`src/rtl/instruction_queue_pkg.sv`:
```
// Shared CPU definitions for the fetch/decode path: default word and field widths,
// opcode encoding and instruction field slice positions. Also used by the decoder.
package instruction_queue_pkg;

    localparam int IQ_DATA_W = 8;
    localparam int IQ_OPC_W  = 4;
    localparam int IQ_DEPTH  = 4;

    // Field slice positions within an instruction word
    localparam int OPC_MSB  = IQ_DATA_W - 1;
    localparam int OPC_LSB  = IQ_DATA_W - IQ_OPC_W;
    localparam int OPND_MSB = IQ_DATA_W - IQ_OPC_W - 1;
    localparam int OPND_LSB = 0;

    typedef enum logic [IQ_OPC_W-1:0] {
        OP_NOP   = 4'h0,
        OP_LOAD  = 4'h1,
        OP_STORE = 4'h2,
        OP_ADD   = 4'h3,
        OP_SUB   = 4'h4,
        OP_AND   = 4'h5,
        OP_OR    = 4'h6,
        OP_JMP   = 4'h7,
        OP_BRZ   = 4'h8,
        OP_HALT  = 4'hF
    } opcode_t;

    // Pointer width for a queue of the given depth
    function automatic int unsigned iqPtrWidth(input int unsigned depth);
        return (depth <= 1) ? 1 : $clog2(depth);
    endfunction

endpackage

```
`src/rtl/instruction_queue_if.sv`:
```
// Fetch-side and decode-side handshake bundle of the instruction queue.
// master = fetch/decode environment, slave = the queue itself.
interface instruction_queue_if
    import instruction_queue_pkg::*;
#(
    parameter int DATA_W = IQ_DATA_W,
    parameter int OPC_W  = IQ_OPC_W,
    parameter int DEPTH  = IQ_DEPTH
);
    localparam int AW = $clog2(DEPTH);

    logic                    flush;
    logic                    in_valid;
    logic                    in_ready;
    logic [DATA_W-1:0]       in_data;
    logic                    out_valid;
    logic                    out_ready;
    logic [OPC_W-1:0]        opcode;
    logic [DATA_W-OPC_W-1:0] operand;
    logic [AW:0]             count;

    modport master (
        output flush, in_valid, in_data, out_ready,
        input  in_ready, out_valid, opcode, operand, count
    );

    modport slave (
        input  flush, in_valid, in_data, out_ready,
        output in_ready, out_valid, opcode, operand, count
    );

endinterface

```
`src/rtl/instruction_queue_iq_ptr_ctrl.sv`:
```
// Pointer and occupancy control for the instruction queue: write/read pointers
// wrapping modulo DEPTH, occupancy count, full/empty flags and flush handling.
module iq_ptr_ctrl #(
    parameter int DEPTH = 4,
    parameter int AW    = $clog2(DEPTH)
) (
    input  logic          clk,
    input  logic          rst_n,
    input  logic          i_flush,
    input  logic          i_push,
    input  logic          i_pop,
    output logic [AW-1:0] o_wrPtr,
    output logic [AW-1:0] o_rdPtr,
    output logic [AW:0]   o_count,
    output logic          o_full,
    output logic          o_empty
);

    logic [AW-1:0] r_wrPtr;
    logic [AW-1:0] r_rdPtr;
    logic [AW:0]   r_count;
    logic          w_doPush;
    logic          w_doPop;

    assign o_full   = (r_count == (AW+1)'(DEPTH));
    assign o_empty  = (r_count == '0);
    assign w_doPush = i_push & ~o_full;
    assign w_doPop  = i_pop & ~o_empty;

    // Advance pointers and track occupancy; flush wipes the queue and beats any push/pop
    always_ff @(posedge clk or negedge rst_n) begin
        if (!rst_n) begin
            r_wrPtr <= '0;
            r_rdPtr <= '0;
            r_count <= '0;
        end else if (i_flush) begin
            r_wrPtr <= '0;
            r_rdPtr <= '0;
            r_count <= '0;
        end else begin
            if (w_doPush) r_wrPtr <= r_wrPtr + AW'(1);
            if (w_doPop)  r_rdPtr <= r_rdPtr + AW'(1);
            case ({w_doPush, w_doPop})
                2'b10:   r_count <= r_count + (AW+1)'(1);
                2'b01:   r_count <= r_count - (AW+1)'(1);
                default: r_count <= r_count;
            endcase
        end
    end

    assign o_wrPtr = r_wrPtr;
    assign o_rdPtr = r_rdPtr;
    assign o_count = r_count;

endmodule

```
`src/rtl/instruction_queue.sv`:
```
// DEPTH-entry instruction prefetch queue between fetch and decode. Holds the
// storage array, splits the head word into opcode/operand and, when the macro
// IQ_BYPASS_EN is defined, forwards a fetched word straight to decode while empty.
module instruction_queue
    import instruction_queue_pkg::*;
#(
    parameter int DATA_W = IQ_DATA_W,
    parameter int OPC_W  = IQ_OPC_W,
    parameter int DEPTH  = IQ_DEPTH
) (
    input  logic clk,
    input  logic rst_n,
    instruction_queue_if.slave bus
);

    localparam int AW = $clog2(DEPTH);

    logic [DATA_W-1:0] r_mem [DEPTH];
    logic [AW-1:0]     w_wrPtr;
    logic [AW-1:0]     w_rdPtr;
    logic [AW:0]       w_count;
    logic              w_full;
    logic              w_empty;
    logic              w_bypass;
    logic              w_push;
    logic              w_pop;
    logic              w_outValid;
    logic [DATA_W-1:0] w_head;

`ifdef IQ_BYPASS_EN
    // An empty queue shows the incoming word to decode in the same cycle
    assign w_bypass = w_empty & bus.in_valid & ~bus.flush & rst_n;
`else
    assign w_bypass = 1'b0;
`endif

    // A bypassed word taken by decode this cycle never needs storing
    assign w_push     = bus.in_valid & ~w_full & ~(w_bypass & bus.out_ready);
    assign w_pop      = ~w_empty & bus.out_ready;
    assign w_outValid = ~w_empty | w_bypass;
    assign w_head     = w_bypass ? bus.in_data : r_mem[w_rdPtr];

    iq_ptr_ctrl #(
        .DEPTH (DEPTH),
        .AW    (AW)
    ) u_ptrCtrl (
        .clk     (clk),
        .rst_n   (rst_n),
        .i_flush (bus.flush),
        .i_push  (w_push),
        .i_pop   (w_pop),
        .o_wrPtr (w_wrPtr),
        .o_rdPtr (w_rdPtr),
        .o_count (w_count),
        .o_full  (w_full),
        .o_empty (w_empty)
    );

    // Store accepted fetch words; storage is deliberately left unreset
    always_ff @(posedge clk) begin
        if (w_push & ~bus.flush) begin
            r_mem[w_wrPtr] <= bus.in_data;
        end
    end

    assign bus.in_ready  = ~w_full;
    assign bus.out_valid = w_outValid;
    assign bus.count     = w_count;
    assign bus.opcode    = w_outValid ? w_head[DATA_W-1 -: OPC_W] : '0;
    assign bus.operand   = w_outValid ? w_head[DATA_W-OPC_W-1:0] : '0;

endmodule

```
`src/flat_wrapper.sv`:
```
// flat-port wrapper written by rule: the top's interface ports become plain ports
module instruction_queue_flat import instruction_queue_pkg::*;
#(
    parameter int DATA_W = IQ_DATA_W,
    parameter int OPC_W  = IQ_OPC_W,
    parameter int DEPTH  = IQ_DEPTH
)
  (clk, rst_n, bus_flush, bus_in_valid, bus_in_data, bus_out_ready, bus_in_ready, bus_out_valid, bus_opcode, bus_operand, bus_count);
  instruction_queue_if #(.DATA_W(DATA_W), .OPC_W(OPC_W), .DEPTH(DEPTH)) bus_i ();
  input  logic clk;
  input  logic rst_n;
  input wire logic [$bits(bus_i.flush)-1:0] bus_flush;
  input wire logic [$bits(bus_i.in_valid)-1:0] bus_in_valid;
  input wire logic [$bits(bus_i.in_data)-1:0] bus_in_data;
  input wire logic [$bits(bus_i.out_ready)-1:0] bus_out_ready;
  output wire logic [$bits(bus_i.in_ready)-1:0] bus_in_ready;
  output wire logic [$bits(bus_i.out_valid)-1:0] bus_out_valid;
  output wire logic [$bits(bus_i.opcode)-1:0] bus_opcode;
  output wire logic [$bits(bus_i.operand)-1:0] bus_operand;
  output wire logic [$bits(bus_i.count)-1:0] bus_count;
  assign bus_i.flush = bus_flush;
  assign bus_i.in_valid = bus_in_valid;
  assign bus_i.in_data = bus_in_data;
  assign bus_i.out_ready = bus_out_ready;
  assign bus_in_ready = bus_i.in_ready;
  assign bus_out_valid = bus_i.out_valid;
  assign bus_opcode = bus_i.opcode;
  assign bus_operand = bus_i.operand;
  assign bus_count = bus_i.count;
  instruction_queue #(.DATA_W(DATA_W), .OPC_W(OPC_W), .DEPTH(DEPTH)) u_core (.clk(clk), .rst_n(rst_n), .bus(bus_i));
endmodule
```
`config.mk`:
```
export PLATFORM = ihp-sg13g2
export DESIGN_NAME = instruction_queue_flat
export DESIGN_NICKNAME = d
export VERILOG_FILES = /design/src/rtl/instruction_queue_pkg.sv /design/src/rtl/instruction_queue_if.sv /design/src/rtl/instruction_queue_iq_ptr_ctrl.sv /design/src/rtl/instruction_queue.sv /design/src/flat_wrapper.sv
export SDC_FILE = /design/constraint.sdc
export NUM_CORES = 1
export LEC_CHECK = 0
export BUFFER_PORTS_ARGS = -buffer_cell sg13g2_buf_2
export CORE_ASPECT_RATIO = 1.25
export CORE_MARGIN = 17
export CORE_UTILIZATION = 49
export CTS_BUF_LIST = sg13g2_buf_4 sg13g2_buf_8
export CTS_CLUSTER_SIZE = 6
export DETAILED_ROUTE_END_ITERATION = 16
export GPL_ROUTABILITY_DRIVEN = 0
export PLACE_DENSITY = 0.75
export SYNTH_ARGS = -nofsm -noshare
export SYNTH_HDL_FRONTEND = slang
export SYNTH_SLANG_ARGS = --single-unit
```
`constraint.sdc`:
```
create_clock -name clk -period 2.3 [get_ports clk]
set_input_delay 0.23 -clock clk [delete_from_list [all_inputs] [get_ports clk]]
set_output_delay 0.23 -clock clk [all_outputs]
set_load 0.05 [all_outputs]
```
# Word level (Yosys, flattened, before mapping)
# Memories as Yosys holds them, arrays and structs flattened.
# Index checks and enable logic that the tools add are counted.
dict set report op_classes {
  n_bitwise 8
  eq_ne 3
  addsub 4
  reduce_logical 4
  n_mux 10
}
# operator count
set ops {}
lappend ops {{2-to-1 mux 2 bit} 4}
lappend ops {{2-to-1 mux 4 bit} 2}
lappend ops {{case mux 3 bit (2 select lines)} 1}
lappend ops {{bitwise AND 1 bit} 5}
lappend ops {{adder 2 x 1 -> 2 bit, second input constant} 2}
lappend ops {{nonzero test 2 bit} 2}
lappend ops {{adder 3 x 1 -> 3 bit, second input constant} 1}
lappend ops {{equality test 3 bit, second input constant} 1}
lappend ops {{zero test 3 bit} 1}
lappend ops {{2-to-1 mux 3 bit} 1}
lappend ops {{inverter 1 bit} 3}
lappend ops {{nonzero test 3 bit} 1}
lappend ops {{subtractor 3 x 1 -> 3 bit, second input constant} 1}
lappend ops {{equality test 2 x 1 -> 1 bit, second input constant} 1}
lappend ops {{equality test 2 bit, second input constant} 1}
lappend ops {{2-to-1 mux 1 bit} 2}
dict set report totals {
  n_memories 1
  register_bits 7
  ram_bits 32
  input_bits 13
  elab_cells 33
  out_inout_bits 13
}
# memory words word_bits read_ports rd_clocked_by_memory_dff wr line
set mem_list {}
lappend mem_list {u_core.r_mem 4 8 1 0 1 instruction_queue.sv:18} ;# logic [DATA_W-1:0] r_mem [DEPTH];

# Logic depth before layout (Yosys ltp)
# Gate-level depths: netlist of the first run.
dict set report logic_depth {
  word_depth 7
  ltp_mapped 6
  mapped_depth_nobuf 5
}

# By module
# A second synthesis of the first run with hierarchy kept.
dict set report hier_totals {
  hier_cells 142
  hier_area_um2 3431.0
}
# module n_inst cells_each area_each_um2 seq_area_each_um2
set by_module_without_submodules {}
lappend by_module_without_submodules {instruction_queue 1 96 2683.5 1567.6}
lappend by_module_without_submodules {iq_ptr_ctrl 1 46 747.5 342.9}

# Worst setup path before layout of the first run
# No wires, ideal clock.
dict set report synth_timing {
  path_type {flip-flop to output port}
  startpoint {reg u_core.u_ptrCtrl.r_count[1] (netlist: u_core.u_ptrCtrl.o_count[1])}
  endpoint {out bus_opcode[0]}
  path_buffers 2
  setup_slack_ps 888
  arrival_time_ps 1182
  t_required_ps 2070
  stages_incl_launch_ff 5
  cell_sequence {dfrbpq_1 buf_1 or3_2 buf_1 and2_1}
}
dict set report synth_via {
  elab_chain_len 2
}
# element line
set synth_rtl {}
lappend synth_rtl {{start: declaration} instruction_queue_iq_ptr_ctrl.sv:21} ;# logic [AW:0] r_count;
lappend synth_rtl {{start signal: assignment} instruction_queue_iq_ptr_ctrl.sv:44} ;# 2'b10: r_count <= r_count + (AW+1)'(1);
lappend synth_rtl {{start signal: assignment} instruction_queue_iq_ptr_ctrl.sv:45} ;# 2'b01: r_count <= r_count - (AW+1)'(1);
lappend synth_rtl {{start signal: assignment} instruction_queue_iq_ptr_ctrl.sv:46} ;# default: r_count <= r_count;
lappend synth_rtl {{zero test 3 bit} instruction_queue_iq_ptr_ctrl.sv:26} ;# assign o_empty = (r_count == '0);
lappend synth_rtl {{2-to-1 mux 4 bit} instruction_queue.sv:69} ;# assign bus.opcode = w_outValid ? w_head[DATA_W-1 -: OPC_W] : '0;
lappend synth_rtl {{end: declaration} flat_wrapper.sv:18} ;# output wire logic [$bits(bus_i.opcode)-1:0] bus_opcode;
# Every way passes these cells.

# Final worst setup path of the first run
dict set report layout_timing {
  startpoint {reg u_core.u_ptrCtrl.r_rdPtr[0] (netlist: u_core.u_ptrCtrl.o_rdPtr[0])}
  endpoint {out bus_opcode[0]}
}
dict set report layout_via {
  elab_chain_len 2
}
# element line
set layout_rtl {}
lappend layout_rtl {{start: declaration} instruction_queue_iq_ptr_ctrl.sv:20} ;# logic [AW-1:0] r_rdPtr;
lappend layout_rtl {{start signal: assignment} instruction_queue_iq_ptr_ctrl.sv:42} ;# if (w_doPop) r_rdPtr <= r_rdPtr + AW'(1);
lappend layout_rtl {{memory read (4 x 8 bit)} --}
lappend layout_rtl {{2-to-1 mux 4 bit} instruction_queue.sv:69}
# Every way passes these cells.

==> results of run 1 <==
-- layout by cell type, fill, tap and decap left out --
master,n
buf_2,25
nand3b_1,2
buf_1,11
or2_1,2
and4_1,1
a21oi_1,4
a21o_1,1
and2_2,1
nand3_1,4
a22oi_1,1
nor2_2,1
or3_2,1
xor2_1,3
or3_1,1
tiehi,32
nand2b_1,1
a221oi_1,2
o21ai_1,5
dfrbpq_1,39
nand4_1,3
buf_4,9
nor3_1,1
nor4_2,1
nand2_1,4
mux2_1,32
mux4_1,8
inv_1,5
nor2_1,2
and2_1,9
nor2b_1,1
-- cell type report --
type	instances	area, sq um
Fill cell	346	2770
Sequential cell	39	1910
Multi-Input combinational cell	91	1410
Timing Repair Buffer	36	307
Tie cell	32	232
Clock buffer	9	131
Inverter	4	21.8
Clock inverter	1	5.44
-- worst min-delay path by stage --
| stage | end | cells after the start |
|---|---|---|
| floorplan | u_core.r_mem[1][0] | 1 |
| global placement | u_core.r_mem[1][4] | 1 |
| detailed placement | u_core.r_mem[2][2] | 1 |
| CTS | u_core.u_ptrCtrl.o_count[2] | 2 |
| global route | u_core.u_ptrCtrl.o_count[2] | 2 |
| finish | u_core.u_ptrCtrl.o_count[2] | 2 |
-- logic make-up after synthesis --
group                  Yosys count  synth area share [%]
multiplexers                    40                  25.5
flip-flops                      39                  55.0
AND/OR/NAND/NOR                 35                  10.1
buffers and inverters           15                  4.13
AO/OA/AOI/OAI                   13                  3.86
XOR/XNOR                         3                  1.25
other                            1                 0.209
-- sequential cells by signal (all words and copies together) (netlist names) --
signal,count
u_core.r_mem,32
u_core.u_ptrCtrl.o_count,3
u_core.u_ptrCtrl.o_rdPtr,2
u_core.u_ptrCtrl.o_wrPtr,2
-- routing by layer --
metal   vias up  track usage, %
Metal1      667               -
Metal2      551            17.1
Metal3       22            8.48
Metal4        0           0.143
Metal5        -               0
-- metrics by stage --
step | total power, mW | std cells | utilization, % | setup WS [ns] | area (sq um)
floorplan | 1.33 | 177 | - | 0.888 | 3700
global placement | 1.37 | 202 | 57.2 | 0.916 | 3880
detailed placement | 1.39 | 202 | 57.2 | 0.928 | 3880
CTS | 1.68 | 212 | 59.2 | 0.698 | 4020
global route | 1.73 | 212 | 59.2 | 0.637 | 4020
finish | 1.66 | 212 | 59.2 | 0.733 | 4020
-- power by group through the flow --
stage | Combinational, mW | Sequential, mW | Clock, mW
after floorplan | 0.190 | 1.14 | 0
after global routing | 0.254 | 1.16 | 0.323
final | 0.231 | 1.14 | 0.287
after global placement | 0.223 | 1.15 | 0
after detailed placement | 0.231 | 1.16 | 0
after CTS | 0.233 | 1.15 | 0.298
==> impl_metrics.tcl, run 1 <==
set metrics [dict create \
    pin_count 26 \
    switching_share_pct 17.6 \
    endpoint_kind "output port" \
    start_util_pct 51.1 \
    grt_pass1_vias 1356 \
    ff2ff_path_depth 5 \
    period_needed_ns 1.57 \
    status "finished, final reports clean" \
    cp_num_buf_inv 2 \
    fin_setup_tns_ns 0 \
    drv_fanout 0 \
    grt_use_total_pct 6.08 \
    yosys_warnings 1 \
    r2r_slack_ns 0.91 \
    clkPwrFrac_pct 17.3 \
    synth.avg_cell_area_sq_um 23.8 \
    wl_metal4_um 100 \
    portBuffers 25 \
    final_layout_size_suffix_gt1_share_pct 17.9 \
    drc 0 \
    p_leak_nw 195 \
    synth-seq-area-share_pct 55.0 \
    hp-start "bus_out_ready" \
    cts_hold_buf 0 \
    wl_metal2_mm 3.16 \
    syn_area_sq_mm 0.00347 \
    routed_wl_mm 5.48 \
    fin_skew_ns 0.00305 \
    synthTopCellsByCount "dfrbpq_1, mux2_1, and2_1, buf_1, mux4_1" \
    cp-start-kind "register" \
    finalHoldViolations 0 \
    viasPerCell 5.85 \
    crit_chain "buf_1, mux4_1, and2_1, buf_2" \
    crit_path_max_incr_delay_ns 0.35 \
    synthCells 146 \
    worstMarginPinSlew_ns 0.511 \
    reg2reg_to "u_core.r_mem[3][6]" \
    hold_path_class "in -> reg" \
    reg2reg_from "u_core.u_ptrCtrl.o_count[1]" \
    yosys.area.top_type "dfrbpq_1" \
    path_clk_slew_ns 0.04 \
    grt_pass1_wl_mm 8.97 \
    tap_cells 0 \
    grt_max_degree 9 \
    maxSlewHeadroom_pct 79.6 \
    grt_setup_unrepaired "no" \
    cts_tree "done" \
    crit_family "buffers and inverters" \
    cts_buffers 9 \
    syn_to_final_growth_pct 15.7 \
    num_rows 24 \
    die_h_um 128 \
    final_nets 226 \
    criticalPathCategory "reg -> out" \
    ctsResizeCount 0 \
    internal_power_mw 1.37 \
    overflow 0 \
    ctsHtreeMaxLevel 3 \
    die_w_um 109 \
    drt_iter0_markers 106 \
    hpwl_mm 4.35 \
    wl_metal3_mm 2.22 \
    drv_slew 0 \
    hold_slack_ns 0.185 \
    diodes 0 \
    core_area_sq_mm 0.00679 \
    die-area_sq_mm 0.0140 \
    crit_arrival_ns 1.34 \
    maxCapViolations 0 \
    cts_setup_buffers 0 \
    synth_area_leaders "dfrbpq_1, mux2_1, mux4_1, and2_1, buf_1" \
    antenna_found_initial 0 \
    crit_start "u_core.u_ptrCtrl.o_rdPtr[0]" \
    critical_path_required_ns 2.07 \
    clkLatencyLatePin_ns 0.22 \
    powerDensity_mw_per_mm2 413 \
    slowest_stage "dfrbpq_1" \
    top_layer "Metal4" \
    avgRoutedWirePerCell_um 25.9 \
    synth_cell_types 30 \
    ys_seq_elements 39 \
    vias 1240 \
    clock_path_buffers 2 \
    dr.pass1.iters 4 \
    cp_max_fo 7 \
    synth_top_area_share_pct 55.0 \
    fin_crit_sh_pct 68.1 \
    path_depth 4 \
    setup_viol 0 \
    power_frac_comb_pct 13.9 \
    power.switching_mw 0.292 \
    fmaxAchievable_mhz 638 \
    drtAntennaViolNets 0 \
    seqPwrFrac_pct 68.8 \
    ir_worst_vdd_uv 2920 \
    endpoint "bus_opcode[0]" \
    synth-main-ff-cell "dfrbpq_1" \
    synth_most_common_cell "dfrbpq_1" \
    clockRootBuffer "buf_4" \
    clock_sinks 39 \
]
Note: power is estimated with default switching activity, not from simulation.
==> inputs of run 2 (changes only) <==
Settings changed: PLACE_DENSITY 0.75 to 0.78.
Clock period 2.3 ns to 1.4 ns, I/O delays scaled along.
==> impl_metrics.tcl, run 2 (synthesis results as in run 1) <==
set metrics [dict create \
    status "finished, final reports clean" \
    die_w_um 109 \
    hold_slack_ns 0.0948 \
    tap_cells 0 \
    crit_arrival_ns 1.15 \
    core_area_sq_mm 0.00679 \
    maxSlewHeadroom_pct 88.5 \
    seqPwrFrac_pct 68.7 \
    endpoint_kind "output port" \
    power.switching_mw 0.486 \
    clock_path_buffers 2 \
    powerDensity_mw_per_mm2 671 \
    wl_metal4_um 25 \
    fmaxAchievable_mhz 777 \
    crit_family "buffers and inverters" \
    grt_max_degree 9 \
    wl_metal3_mm 2.26 \
    regMostFlops "u_core.r_mem" \
    largest_register_ffs 32 \
    clock_sinks 39 \
    ir_worst_vdd_uv 5410 \
    portBuffers 25 \
    clkLatencyLatePin_ns 0.22 \
    cts_tree "done" \
    routed_wl_mm 5.68 \
    postPlaceCellArea_sq_mm 0.00390 \
    hold_path_class "in -> reg" \
    fin_crit_sh_pct 91.9 \
    cpMostUsedCell "buf_2" \
    worstMarginPinSlew_ns 0.287 \
    maxCapViolations 0 \
    die_h_um 128 \
    dp_cells 203 \
    fillers 354 \
    cts_hold_buf 0 \
    diodes 0 \
    pin_count 26 \
    period_needed_ns 1.29 \
    crit_path_max_incr_delay_ns 0.27 \
    vias 1243 \
    cp_max_fo 7 \
    grt_pass1_wl_mm 9.19 \
    internal_power_mw 2.25 \
    cts_buffers 9 \
    final_cell_mix "dfrbpq_1, mux2_1, tiehi" \
    switching_share_pct 17.8 \
    p_leak_nw 189 \
    crit_chain "buf_2, mux4_1, and2_1, buf_2" \
    drtAntennaViolNets 0 \
    fin_ws_ns 0.113 \
    clockRootBuffer "buf_4" \
    fin_setup_tns_ns 0 \
    grt_pass1_vias 1373 \
    power_mw 2.74 \
    clkPwrFrac_pct 17.3 \
    power_frac_comb_pct 14.0 \
    path_clk_slew_ns 0.04 \
    grt_use_total_pct 6.11 \
    finalHoldViolations 0 \
    cp-start-kind "register" \
    grt_setup_unrepaired "no" \
    start_util_pct 51.1 \
    critical_path_required_ns 1.26 \
    die-area_sq_mm 0.0140 \
    finish.instance_area_sq_mm 0.00408 \
    layout_commonest_cell "dfrbpq_1" \
    drc 0 \
    num_rows 24 \
    pre_cts_slack_ns -0.0923 \
    final_nets 230 \
    wl_metal2_mm 3.40 \
    layout.cells.non_filler 216 \
    syn_to_final_growth_pct 17.4 \
    criticalPathCategory "reg -> out" \
    drt_iter0_markers 74 \
    cp_num_buf_inv 2 \
    drv_fanout 0 \
    hpwl_mm 4.30 \
    final_layout_size_suffix_gt1_share_pct 20.8 \
    fin_skew_ns 0.00463 \
    ctsHtreeMaxLevel 3 \
    avgRoutedWirePerCell_um 26.3 \
    dr.pass1.iters 4 \
    drv_slew 0 \
    slowest_stage "dfrbpq_2" \
    antenna_found_initial 0 \
    setup_viol 0 \
    utilization_pct 60.0 \
    viasPerCell 5.75 \
    overflow 0 \
]
## run 2: cell type report
cell class / instances / area [sq um] / share of cell area [%]
sequential: 39 / 1910 / 46.9
clock buffer: 9 / 131 / 3.20
clock inverter: 1 / 5.44 / 0.133
multi-input combinational: 91 / 1410 / 34.7
timing repair buffer: 40 / 363 / 8.90
tie: 32 / 232 / 5.69
inverter: 4 / 21.8 / 0.534
## run 2: worst reg2reg max path, stage delays in order, from the launching register on
cell and delay [ns]:
dfrbpq_1 0.23, nor2_2 0.06, a21oi_1 0.14, and4_1 0.39, mux2_1 0.23
## run 2: path summary, 6_finish.rpt
check,from,endpoint,slack (ns),cells past startpoint
max reg2reg,u_core.u_ptrCtrl.o_count[0],u_core.r_mem[0][1],0.24,4
max,u_core.u_ptrCtrl.o_rdPtr[0],bus_operand[0],0.11,4
max in group asynchronous,rst_n,u_core.u_ptrCtrl.o_count[1],1.21,1
min,bus_out_ready,u_core.u_ptrCtrl.o_count[2],0.09,2
min in group asynchronous,rst_n,u_core.u_ptrCtrl.o_count[2],0.16,1
min reg2reg,u_core.r_mem[3][5],u_core.r_mem[3][5],0.32,1
## run 2: power by group through the flow
stage                     Combinational, mW  Sequential [mW]  Clock (mW)
after floorplan                       0.312             1.87           0
after global placement                0.368             1.89           0
after detailed placement              0.382             1.90           0
after CTS                             0.384             1.88       0.487
after global routing                  0.415             1.90       0.529
final                                 0.383             1.88       0.474
## run 2: what timing repair did
item,CTS,global route
pin swaps,1,1
setup endpoints to repair,12,14
setup buffers,2,1
gates resized for setup,1,1
## run 2: per-layer routing
layer	part of all wire (%)	track usage, %
Metal5	0	0
Metal4	0.44	0
Metal3	40	8.42
Metal2	60	17.4
==> inputs of run 3 (changes only) <==
Settings changed: REMOVE_ABC_BUFFERS set to 1.
==> impl_metrics.tcl, run 3 (synthesis results as in run 1) <==
set metrics [dict create \
    status "finished, final reports clean" \
    hpwl_mm 4.29 \
    drv_fanout 0 \
    vias 1233 \
    maxSlewHeadroom_pct 88.8 \
    holdPathStages 2 \
    crit_arrival_ns 1.16 \
    maxCapViolations 0 \
    period_needed_ns 1.30 \
    power.switching_mw 0.496 \
    criticalPathCategory "reg -> out" \
    fin_setup_tns_ns 0 \
    ctsResizeCount 0 \
    num_rows 24 \
    path_clk_slew_ns 0.04 \
    reg2reg_to "u_core.r_mem[0][6]" \
    antenna_found_initial 0 \
    r2r_slack_ns 0.26 \
    drt_iter0_markers 78 \
    ir_worst_vdd_uv 2640 \
    fmaxAchievable_mhz 772 \
    diodes 0 \
    grt_pass1_vias 1346 \
    routed_wl_mm 5.62 \
    crit_family "buffers and inverters" \
    clkLatencyLatePin_ns 0.22 \
    cts_hold_buf 0 \
    cts_setup_buffers 0 \
    seqCellArea_sq_mm 0.00191 \
    grt_use_total_pct 6.02 \
    utilization_pct 59.3 \
    clock_path_buffers 2 \
    clock_sinks 39 \
    clockRootBuffer "buf_4" \
    crit_chain "buf_2, mux4_1, and2_1, buf_2" \
    drv_slew 0 \
    cp-start-kind "register" \
    internal_power_mw 2.25 \
    finalHoldViolations 0 \
    ctsHtreeMaxLevel 3 \
    avgRoutedWirePerCell_um 26.4 \
    wl_metal3_mm 2.22 \
    cp_num_buf_inv 2 \
    reg2reg_from "u_core.u_ptrCtrl.o_count[1]" \
    die_w_um 109 \
    fillers 354 \
    syn_to_final_growth_pct 16.0 \
    final_cell_mix "dfrbpq_1, mux2_1, tiehi" \
    slowest_stage "mux4_1" \
    cp_max_fo 8 \
    drtAntennaViolNets 0 \
    start_util_pct 51.1 \
    top_layer "Metal4" \
    critical_path_required_ns 1.26 \
    pin_count 26 \
    final_layout_size_suffix_gt1_share_pct 18.8 \
    regMostFlops "u_core.r_mem" \
    worstMarginPinSlew_ns 0.281 \
    seqPwrFrac_pct 68.4 \
    core_area_sq_mm 0.00679 \
    ff2ff_path_depth 4 \
    hold_end "u_core.r_mem[3][0]" \
    crit_path_max_incr_delay_ns 0.28 \
    wl_metal2_mm 3.32 \
    layout_commonest_cell "dfrbpq_1" \
    setup_viol 0 \
    endpoint_kind "output port" \
    grt_setup_unrepaired "no" \
    cts_tree "done" \
    fin_skew_ns 0.00318 \
    portBuffers 25 \
    power_frac_comb_pct 14.1 \
    tap_cells 0 \
    switching_share_pct 18.1 \
    grt_max_degree 9 \
    multiInputGateArea_sq_mm 0.00141 \
    p_leak_nw 193 \
    dr.pass1.iters 4 \
    drc 0 \
    clkPwrFrac_pct 17.5 \
    cts_buffers 9 \
    final_nets 227 \
    hold_path_class "in -> reg" \
    fin_crit_sh_pct 92.6 \
    viasPerCell 5.79 \
    hp-start "bus_in_data[0]" \
    cpMostUsedCell "buf_2" \
    path_depth 4 \
    powerDensity_mw_per_mm2 681 \
    wl_metal4_um 80 \
    largest_register_ffs 32 \
    grt_pass1_wl_mm 8.90 \
    die_h_um 128 \
    overflow 0 \
    die-area_sq_mm 0.0140 \
]
[run 3: changes by cell type in the layout (fill, tap and decap cells not counted)]
cell | before | now
dfrbpq_2 | 1 | 0
buf_1 | 9 | 10
buf_4 | 12 | 9
dfrbpq_1 | 38 | 39
buf_2 | 28 | 27
[run 3: worst max path at each step]
stage / from / end
global route: u_core.u_ptrCtrl.o_rdPtr[0] / bus_operand[0]
floorplan: u_core.u_ptrCtrl.o_count[0] / u_core.r_mem[2][0]
detailed placement: u_core.u_ptrCtrl.o_count[1] / u_core.r_mem[0][6]
CTS: u_core.u_ptrCtrl.o_rdPtr[0] / bus_operand[0]
global placement: u_core.u_ptrCtrl.o_count[1] / u_core.r_mem[0][3]
finish: u_core.u_ptrCtrl.o_rdPtr[0] / bus_operand[0]
[run 3: layout make-up]
cell class / count / area share (%)
multi-input combinational: 91 / 35.1
sequential: 39 / 47.4
timing repair buffer: 37 / 7.88
clock buffer: 9 / 3.24
inverter: 4 / 0.540
clock inverter: 1 / 0.135
tie: 32 / 5.76
[run 3: per-layer routing]
metal | track usage (%) | vias to the layer above
Metal1 | - | 668
Metal2 | 17.5 | 538
Metal4 | 0 | 0
Metal3 | 8.04 | 27
Metal5 | 0 | -
[run 3: stage by stage]
| stage | hold slack (ns) | cell area [sq um] | total power [mW] | setup WS, ns | cells |
|---|---|---|---|---|---|
| floorplan | 0.193 | 3580 | 2.16 | 0.0409 | 166 |
| global placement | 0.308 | 3900 | 2.25 | 0.343 | 203 |
| detailed placement | 0.310 | 3900 | 2.28 | 0.267 | 203 |
| CTS | 0.116 | 4030 | 2.76 | 0.0957 | 213 |
| global route | 0.104 | 4030 | 2.85 | 0.0376 | 213 |
| finish | 0.123 | 4030 | 2.75 | 0.104 | 213 |
[run 3: power groups by stage]
stage	Sequential (mW)	Clock (mW)	Combinational, mW
final	1.88	0.481	0.388
after global routing	1.89	0.535	0.420
after CTS	1.88	0.492	0.390
after detailed placement	1.89	0	0.387
after global placement	1.88	0	0.372
after floorplan	1.88	0	0.281
